**config.mk**
```make
export PLATFORM = ihp-sg13g2
export DESIGN_NAME = id_ex_stage
export DESIGN_NICKNAME = d
export VERILOG_FILES = /design/src/rtl/id_ex_stage_pkg.sv /design/src/rtl/id_ex_stage_hazard_detect.sv /design/src/rtl/id_ex_stage.sv
export SDC_FILE = /design/constraint.sdc
export NUM_CORES = 1
export LEC_CHECK = 0
export ABC_CLOCK_PERIOD_IN_PS = 4150
export BUFFER_PORTS_ARGS = -buffer_cell sg13g2_buf_1
export CORE_MARGIN = 25
export CORE_UTILIZATION = 35
export CTS_CLUSTER_SIZE = 6
export DETAILED_ROUTE_END_ITERATION = 8
export PLACE_DENSITY = 0.65
export SLEW_MARGIN = 20
export SYNTH_ARGS = -nofsm -noshare
export SYNTH_HDL_FRONTEND = slang
export SYNTH_HIERARCHICAL = 1
export SYNTH_SLANG_ARGS = --single-unit
```
**constraint.sdc**
```tcl
create_clock -name clk -period 4.15 [get_ports clk]
set_clock_uncertainty 0.1 [all_clocks]
set_input_delay 0.2075 -clock clk [delete_from_list [all_inputs] [get_ports clk]]
set_output_delay 0.2075 -clock clk [all_outputs]
set_load 0.1 [all_outputs]
```
**src/rtl/id_ex_stage_pkg.sv**
```systemverilog
// -----------------------------------------------------------------------------
// id_ex_stage_pkg
// Shared pipeline definitions for the decode/execute boundary:
//   - MIPS opcode constants for the supported instruction subset
//   - ALUop encodings produced by the main control unit
//   - ID/EX FSM state encoding
//   - packed EX-stage control bundle and the bubble value
//   - uses_rt(): whether an instruction reads rt as a source operand
// -----------------------------------------------------------------------------
package id_ex_stage_pkg;

    localparam logic [5:0] OP_RTYPE = 6'b000000;
    localparam logic [5:0] OP_LW    = 6'b100011;
    localparam logic [5:0] OP_SW    = 6'b101011;
    localparam logic [5:0] OP_BEQ   = 6'b000100;

    localparam logic [1:0] ALUOP_ADD   = 2'b00;
    localparam logic [1:0] ALUOP_SUB   = 2'b01;
    localparam logic [1:0] ALUOP_FUNCT = 2'b10;

    typedef enum logic {
        ST_RUN   = 1'b0,
        ST_STALL = 1'b1
    } state_e;

    typedef struct packed {
        logic       branch;
        logic       memread;
        logic       memtoreg;
        logic       memwrite;
        logic       alusrc;
        logic       regwrite;
        logic [1:0] aluop;
    } ex_ctrl_t;

    localparam ex_ctrl_t CTRL_BUBBLE = '0;

    // rt is a true source when the ALU takes it as operand B (alusrc=0),
    // or when a store needs it as the write data (memwrite=1).
    function automatic logic uses_rt(input logic alusrc, input logic memwrite);
        return ~alusrc | memwrite;
    endfunction

endpackage

```
**src/rtl/id_ex_stage_hazard_detect.sv**
```systemverilog
// -----------------------------------------------------------------------------
// hazard_detect
// Purely combinational load-use hazard detector.
// Ports:
//   ex_memread_i  : instruction in EX is a load
//   ex_rt_i       : load destination register in EX
//   id_rs_i/rt_i  : source specifiers of the instruction in ID
//   id_alusrc_i   : ID instruction takes the immediate as ALU operand B
//   id_memwrite_i : ID instruction is a store (reads rt as data)
//   id_valid_i    : ID slot holds a legal instruction
//   run_i         : ID/EX FSM is in RUN (hazard is masked while stalled)
//   hazard_o      : load-use hazard present this cycle
// -----------------------------------------------------------------------------
module hazard_detect
    import id_ex_stage_pkg::*;
#(
    parameter int REG_W = 5
) (
    input  logic             ex_memread_i,
    input  logic [REG_W-1:0] ex_rt_i,
    input  logic [REG_W-1:0] id_rs_i,
    input  logic [REG_W-1:0] id_rt_i,
    input  logic             id_alusrc_i,
    input  logic             id_memwrite_i,
    input  logic             id_valid_i,
    input  logic             run_i,
    output logic             hazard_o
);

    logic rs_match;
    logic rt_match;

    always_comb begin
        rs_match = (ex_rt_i == id_rs_i);
        rt_match = (ex_rt_i == id_rt_i) & uses_rt(id_alusrc_i, id_memwrite_i);
        // A load into $zero never produces a dependency.
        hazard_o = ex_memread_i & (ex_rt_i != '0) & (rs_match | rt_match)
                 & id_valid_i & run_i;
    end

endmodule

```
**src/rtl/id_ex_stage.sv**
```systemverilog
// -----------------------------------------------------------------------------
// id_ex_stage
// ID/EX pipeline register with load-use stall control and event counters.
// Ports:
//   clk, rst            : clock, asynchronous active-high reset
//   id_*                : decode-stage control, fields and operands
//   flush               : branch taken, squash the decode slot
//   ex_*                : registered control/operands for EX
//   pc_write/ifid_write : PC and IF/ID may advance (low on a load-use hazard)
//   stalled             : FSM is in its single stall cycle
//   stall_count         : saturating count of stall entries
//   flush_count         : saturating count of flush edges
// -----------------------------------------------------------------------------
module id_ex_stage
    import id_ex_stage_pkg::*;
#(
    parameter int DATA_W = 32,
    parameter int REG_W  = 5,
    parameter int CNT_W  = 16
) (
    input  logic              clk,
    input  logic              rst,
    input  logic              id_valid,
    input  logic              id_regdst,
    input  logic              id_branch,
    input  logic              id_memread,
    input  logic              id_memtoreg,
    input  logic              id_memwrite,
    input  logic              id_alusrc,
    input  logic              id_regwrite,
    input  logic [1:0]        id_aluop,
    input  logic [REG_W-1:0]  id_rs,
    input  logic [REG_W-1:0]  id_rt,
    input  logic [REG_W-1:0]  id_rd,
    input  logic [DATA_W-1:0] id_rdata1,
    input  logic [DATA_W-1:0] id_rdata2,
    input  logic [DATA_W-1:0] id_imm,
    input  logic [DATA_W-1:0] id_pc4,
    input  logic              flush,
    output logic              ex_branch,
    output logic              ex_memread,
    output logic              ex_memtoreg,
    output logic              ex_memwrite,
    output logic              ex_alusrc,
    output logic              ex_regwrite,
    output logic [1:0]        ex_aluop,
    output logic              ex_valid,
    output logic [REG_W-1:0]  ex_rs,
    output logic [REG_W-1:0]  ex_rt,
    output logic [REG_W-1:0]  ex_dest,
    output logic [DATA_W-1:0] ex_rdata1,
    output logic [DATA_W-1:0] ex_rdata2,
    output logic [DATA_W-1:0] ex_imm,
    output logic [DATA_W-1:0] ex_pc4,
    output logic              pc_write,
    output logic              ifid_write,
    output logic              stalled,
    output logic [CNT_W-1:0]  stall_count,
    output logic [CNT_W-1:0]  flush_count
);

    localparam logic [CNT_W-1:0] CNT_ONE = CNT_W'(1);

    state_e              state_q, state_d;
    ex_ctrl_t            ctrl_q, ctrl_d;
    logic                valid_q, valid_d;
    logic [REG_W-1:0]    dest_q, dest_d;
    logic [REG_W-1:0]    rs_q, rt_q;
    logic [DATA_W-1:0]   rdata1_q, rdata2_q, imm_q, pc4_q;
    logic [CNT_W-1:0]    stall_cnt_q, stall_cnt_d;
    logic [CNT_W-1:0]    flush_cnt_q, flush_cnt_d;

    logic hazard;
    logic bubble;
    logic stall_enter;

    hazard_detect #(
        .REG_W (REG_W)
    ) u_hazard_detect (
        .ex_memread_i  (ctrl_q.memread),
        .ex_rt_i       (rt_q),
        .id_rs_i       (id_rs),
        .id_rt_i       (id_rt),
        .id_alusrc_i   (id_alusrc),
        .id_memwrite_i (id_memwrite),
        .id_valid_i    (id_valid),
        .run_i         (state_q == ST_RUN),
        .hazard_o      (hazard)
    );

    always_comb begin
        bubble      = flush | hazard | ~id_valid;
        // Flush wins over a coincident hazard: the squashed instruction
        // no longer needs to wait for the load.
        stall_enter = hazard & ~flush;

        ctrl_d  = CTRL_BUBBLE;
        valid_d = 1'b0;
        dest_d  = '0;
        if (!bubble) begin
            ctrl_d.branch   = id_branch;
            ctrl_d.memread  = id_memread;
            ctrl_d.memtoreg = id_memtoreg;
            ctrl_d.memwrite = id_memwrite;
            ctrl_d.alusrc   = id_alusrc;
            ctrl_d.regwrite = id_regwrite;
            ctrl_d.aluop    = id_aluop;
            valid_d         = 1'b1;
            // Zeroing the destination of non-writing instructions hides the
            // don't-care RegDst of sw/beq from downstream forwarding.
            if (id_regwrite) begin
                dest_d = id_regdst ? id_rd : id_rt;
            end
        end

        // Hazard is masked in STALL, so STALL always returns to RUN.
        state_d = stall_enter ? ST_STALL : ST_RUN;

        stall_cnt_d = stall_cnt_q;
        if (stall_enter && (stall_cnt_q != '1)) begin
            stall_cnt_d = stall_cnt_q + CNT_ONE;
        end

        flush_cnt_d = flush_cnt_q;
        if (flush && (flush_cnt_q != '1)) begin
            flush_cnt_d = flush_cnt_q + CNT_ONE;
        end
    end

    always_ff @(posedge clk or posedge rst) begin
        if (rst) begin
            state_q     <= ST_RUN;
            ctrl_q      <= CTRL_BUBBLE;
            valid_q     <= 1'b0;
            dest_q      <= '0;
            rs_q        <= '0;
            rt_q        <= '0;
            rdata1_q    <= '0;
            rdata2_q    <= '0;
            imm_q       <= '0;
            pc4_q       <= '0;
            stall_cnt_q <= '0;
            flush_cnt_q <= '0;
        end else begin
            state_q     <= state_d;
            ctrl_q      <= ctrl_d;
            valid_q     <= valid_d;
            dest_q      <= dest_d;
            // Operand fields are captured even for bubbles.
            rs_q        <= id_rs;
            rt_q        <= id_rt;
            rdata1_q    <= id_rdata1;
            rdata2_q    <= id_rdata2;
            imm_q       <= id_imm;
            pc4_q       <= id_pc4;
            stall_cnt_q <= stall_cnt_d;
            flush_cnt_q <= flush_cnt_d;
        end
    end

    assign ex_branch   = ctrl_q.branch;
    assign ex_memread  = ctrl_q.memread;
    assign ex_memtoreg = ctrl_q.memtoreg;
    assign ex_memwrite = ctrl_q.memwrite;
    assign ex_alusrc   = ctrl_q.alusrc;
    assign ex_regwrite = ctrl_q.regwrite;
    assign ex_aluop    = ctrl_q.aluop;
    assign ex_valid    = valid_q;
    assign ex_rs       = rs_q;
    assign ex_rt       = rt_q;
    assign ex_dest     = dest_q;
    assign ex_rdata1   = rdata1_q;
    assign ex_rdata2   = rdata2_q;
    assign ex_imm      = imm_q;
    assign ex_pc4      = pc4_q;

    assign pc_write    = ~hazard;
    assign ifid_write  = ~hazard;
    assign stalled     = (state_q == ST_STALL);
    assign stall_count = stall_cnt_q;
    assign flush_count = flush_cnt_q;

endmodule

```
# Word-level counts from Yosys, hierarchy flattened
# Index checks and enable logic that the tools add are counted.
# totals
wordCells,48
input_bits,156
reg_bits,185
out_inout_bits,187
# classes
muxes,6
reduce_logical,3
eq_ne,4
bitwise_logic,15
addsub,2
# ops
op,n
$add 16x1->16 const B,2
$ne 16x16->1 const B,2
$mux 5,3
$eq 5x5->1,2
$mux 8,1
$and 1x1->1,6
$not 1->1,5
$reduce_bool 5->1,1
$or 1x1->1,4
$logic_and 1x1->1,2
$mux 1,2

# Logic depth before layout (Yosys ltp)
# depth
ltp_word,10
mapped_depth,9
depth_no_buf,9

# By module
# The synthesis kept the hierarchy.
# modules_own_cells
module,instances,seq_area_each_um2,area_each_um2,cells_per_inst
id_ex_stage,1,9062.9,10494.5,334
hazard_detect,1,0.0,243.1,19

# Least setup slack after synthesis
# OpenSTA, ideal clock, no wires.
# synth_path
path_kind,flip-flop to output port
startpoint,reg rt_q[4] (netlist: ex_rt[4])
endpoint,out pc_write
arrival_ps,1688
t_required_ps,3843
path_stages_with_launch,7
path_slack_ps,2155
n_path_buf,1
path_cell_list,dfrbpq_1 xor2_1 nor4_2 nand3_1 a21oi_1 inv_1 buf_1
# synth_via
elab_chain_cells,7
word_cells_on_any_way,10
classes_between,2 x eq/ne; 7 x bitwise; 1 x reduce/logical
# synth_rtl
element,line_no,text
start: declaration,id_ex_stage.sv:68,"logic [REG_W-1:0] rs_q, rt_q;"
start signal: assignment,id_ex_stage.sv:151,rt_q <= id_rt;
$eq 5x5->1,id_ex_stage_hazard_detect.sv:35,"rt_match = (ex_rt_i == id_rt_i) & uses_rt(id_alusrc_i, id_memwrite_i);"
$and 1x1->1,id_ex_stage_hazard_detect.sv:35,
$or 1x1->1,id_ex_stage_hazard_detect.sv:37,hazard_o = ex_memread_i & (ex_rt_i != '0) & (rs_match | rt_match)
$and 1x1->1 (*),id_ex_stage_hazard_detect.sv:37,
$and 1x1->1 (*) (2 in a row),id_ex_stage_hazard_detect.sv:38,& id_valid_i & run_i;
via hazard,id_ex_stage.sv:73,logic hazard;
$not 1->1 (*),--,
end: declaration,id_ex_stage.sv:55,"output logic pc_write,"
# The timed path passes the listed nets; every way through them passes the cells marked *.

# Final worst setup path
# layout_path
startpoint,in id_rs[4]
endpoint,out pc_write
# layout_via
elab_chain_cells,6
# layout_rtl
element,line_no,text
start: declaration,id_ex_stage.sv:32,"input logic [REG_W-1:0] id_rs,"
$eq 5x5->1,id_ex_stage_hazard_detect.sv:34,rs_match = (ex_rt_i == id_rs_i);
$or 1x1->1,id_ex_stage_hazard_detect.sv:37,
$and 1x1->1,id_ex_stage_hazard_detect.sv:37,
$and 1x1->1 (2 in a row),id_ex_stage_hazard_detect.sv:38,
via hazard,id_ex_stage.sv:73,
$not 1->1,id_ex_stage.sv:177,assign pc_write = ~hazard;
# The timed path passes the listed nets, and every way through them passes these cells.

==> reports/metrics.yaml <==
outcome:
  status: "complete, but fails checks"
  violations: "max-fanout violations"
global_route:
  grt_pass1_vias: 5480
  grt_antenna_before_repair: 0
  grt_usage_pct: 9.35
  grt_max_degree: 17
  overflow: 0
  grt_pass1_wl_mm: 51.0
clocking:
  htree_levels: 5
  ctsResizeCount: 0
  clk_latency_ns: 0.37
  root_buffer: "buf_8"
  cts_tree: "done"
  numCtsBuffers: 49
  cts_sinks: 185
  cts.clk_slew.worst_paths_ns: 0.03
  clockBufferDepth: 3
sta:
  fin_tns_setup_ns: 0
  worst_hold_slack_ns: 0.0141
  tightest_slew_ns: 0.483
  maxSlewHeadroom_pct: 80.7
  period_minus_slack_ns: 1.95
  final-setup-viol-count: 0
  fin_crit_sh_pct: 46.9
  finalHoldViolations: 0
  max_freq_ghz: 0.513
  final-max-slew-violation-count: 0
  rsz0062_at_grt: "false"
  drv_fanout: 1
synth:
  yosys_warnings: 4
  ys_seq_area_share_pct: 84.4
  synth_cells: 353
  syn_area_um2: 10700
  yosysTopAreaCell: "dfrbpq_1"
  synth_seq_cells: 185
  ys.flop_type: "dfrbpq_1"
  syn-num-nets: 509
  syn_area_per_cell_um2: 30.4
  yosys.area.top_type_share_pct: 84.4
  synth_cell_types: 27
  yosys-top-cells-area: "dfrbpq_1 (84%), a21oi_1 (1.6%), nor2_1 (1.5%)"
job:
  drv_cap: 0
die:
  fp.dieW_um: 225
  die_area_um2: 50700
  taps: 0
  num_io_pins: 343
  coreArea_um2: 29600
  die_h_um: 225
  start_util_pct: 36.2
  rows: 45
placed_design:
  place_inst: 720
  place_area_um2: 13400
  port_buffers: 342
  gp_congestion: 0.652
  dp_hpwl_mm: 24.0
power:
  seq_power_share_pct: 51.5
  vdd_drop_max_mv: 4.49
  p_per_area_nw_per_um2: 279
  internal_power_mw: 3.78
  combPwrFrac_pct: 13.1
  p_clk_share_pct: 35.5
  p_sw_share_pct: 22.6
  p_total_mw: 4.88
  power.leakage_nw: 944
  switching_power_mw: 1.10
setup_path:
  slowest_delay_ns: 0.37
  cp_common_cell: "buf_1"
  cp_num_buf_inv: 4
  critical-path-top-delay-family: "buffers and inverters"
  reg2reg_depth: 8
  crit_fanout: 3
  cp-end-kind: "output port"
  cp.depth: 8
  crit_chain: "dlygate4sd3_1 -> buf_1 -> xor2_1 -> nor3_1 -> nand3_1 -> a21oi_1 -> inv_1 -> buf_1"
  crit_type: "in2out"
  crit_slowest_cell: "dlygate4sd3_1"
  startpoint_type: "primary input"
  critical_path_required_ns: 3.84
  cp.arrival_ns: 1.64
final_layout:
  final_layout_size_suffix_gt1_share_pct: 6.11
  design_area_um2: 17500
  multi_input_area_um2: 1540
  stdcell_count: 933
  seq_area_um2: 9060
  fillers: 1334
  nets: 1084
  syn2layout_area_growth_pct: 63.0
  antenna_cells: 0
routing:
  post_drt_wl_per_cell_um: 39.0
  route.antenna.remaining_nets: 0
  vias: 5097
  viasPerCell: 5.46
  drtIter0Drc: 272
  route.detailed.drc: 0
  drt-total-wl_mm: 36.4
  drt_pass1_iterations: 4
hold_path:
  hold_depth: 3
  hold_path.class: "in2reg"
==> tightest hold or removal path, cell delays in order <==
cell and delay (ns):
buf_1 0.06, nand2_1 0.11, inv_1 0.06
==> worst paths after layout <==
| check | from | to | slack [ns] |
|---|---|---|---|
| setup / recovery | id_rs[4] | pc_write | 2.20 |
| hold / removal | id_regwrite | ex_regwrite | 0.01 |
| hold reg to reg | flush_count[5] | flush_count[5] | 0.19 |
| min in group asynchronous | rst | ex_pc4[31] | 0.14 |
| max in group asynchronous | rst | ex_dest[4] | 2.79 |
| setup reg to reg | ex_rt[4] | stall_count[13] | 2.33 |
==> power by group through the flow <==
stage	Sequential, mW	Clock (mW)	Combinational [mW]
6_report	2.51	1.73	0.637
5_1_grt	2.52	1.82	0.659
4_1_cts	2.51	1.71	0.630
3_5_place_dp	2.53	0	0.535
3_3_place_gp	2.52	0	0.534
2_1_floorplan	2.90	0	0.0572
==> through the flow <==
step	util (%)	setup WS (ns)
after global placement	45.2	2.25
after detailed placement	45.2	2.23
after global routing	59.0	2.07
after CTS	59.0	2.16
after floorplan	-	0.494
final	59.0	2.20
==> sequential cells by signal, summed over array words and instances, names as in the netlist <==
| name | count |
|---|---|
| ex_imm | 32 |
| ex_pc4 | 32 |
| ex_rdata1 | 32 |
| ex_rdata2 | 32 |
| flush_count | 16 |
| stall_count | 16 |
| ex_dest | 5 |
| ex_rs | 5 |
| ex_rt | 5 |
| ex_aluop | 2 |
| ex_alusrc | 1 |
| ex_branch | 1 |
| ex_memread | 1 |
| ex_memtoreg | 1 |
| ex_memwrite | 1 |
| ex_regwrite | 1 |
| ex_valid | 1 |
| stalled | 1 |
==> layout make-up <==
class	count	area share, %
clock buffer	49	8.60
sequential	185	51.8
timing repair buffer	529	30.1
clock inverter	7	0.218
multi-input combinational	147	8.82
inverter	16	0.498
==> cell families after synthesis <==
group           after synthesis  synth area share [%]
mux                           5                 0.845
simple gates                 96                  8.53
flops                       185                  84.4
buf+inv                      21                  1.22
xor+xnor                     21                  2.84
compound gates               25                  2.16
==> cell usage in the layout (no fill, tap or decap), types with 3 or more instances in the layout <==
cell           count
nor4_2             3
buf_8             33
buf_16            16
nor3_2             4
nand3_1           15
nor2_1            22
dfrbpq_1         185
dlygate4sd3_1    157
nor3_1             6
nand2_1            9
nor2b_1            6
o21ai_1            4
a21oi_1           19
and2_1            11
inv_1             23
xor2_1            10
nand4_1            6
xnor2_1           11
mux2_1             5
buf_1            372
nand2b_1           6
==> cell usage after synthesis, drive strengths merged (6+ instances only) <==
master	instances
dfrbpq	185
nand4	6
nor2b	6
xnor2	11
nand2b	6
a21oi	19
xor2	10
inv	16
nor2	23
and2	11
nor3	10
nand3	15
nand2	9
==> metal layers <==
metal	track usage [%]	vias up	routed length (um)
Metal1	-	2480	-
Metal2	23.0	2537	19100
Metal3	15.0	78	16700
Metal4	0.197	2	614
Metal5	0	-	7
==> timing repair <==
action	CTS	global route
hold buffers	157	0
hold endpoints to repair	151	0
setup buffers	0	0
Note: power is estimated with default switching activity, not from simulation.
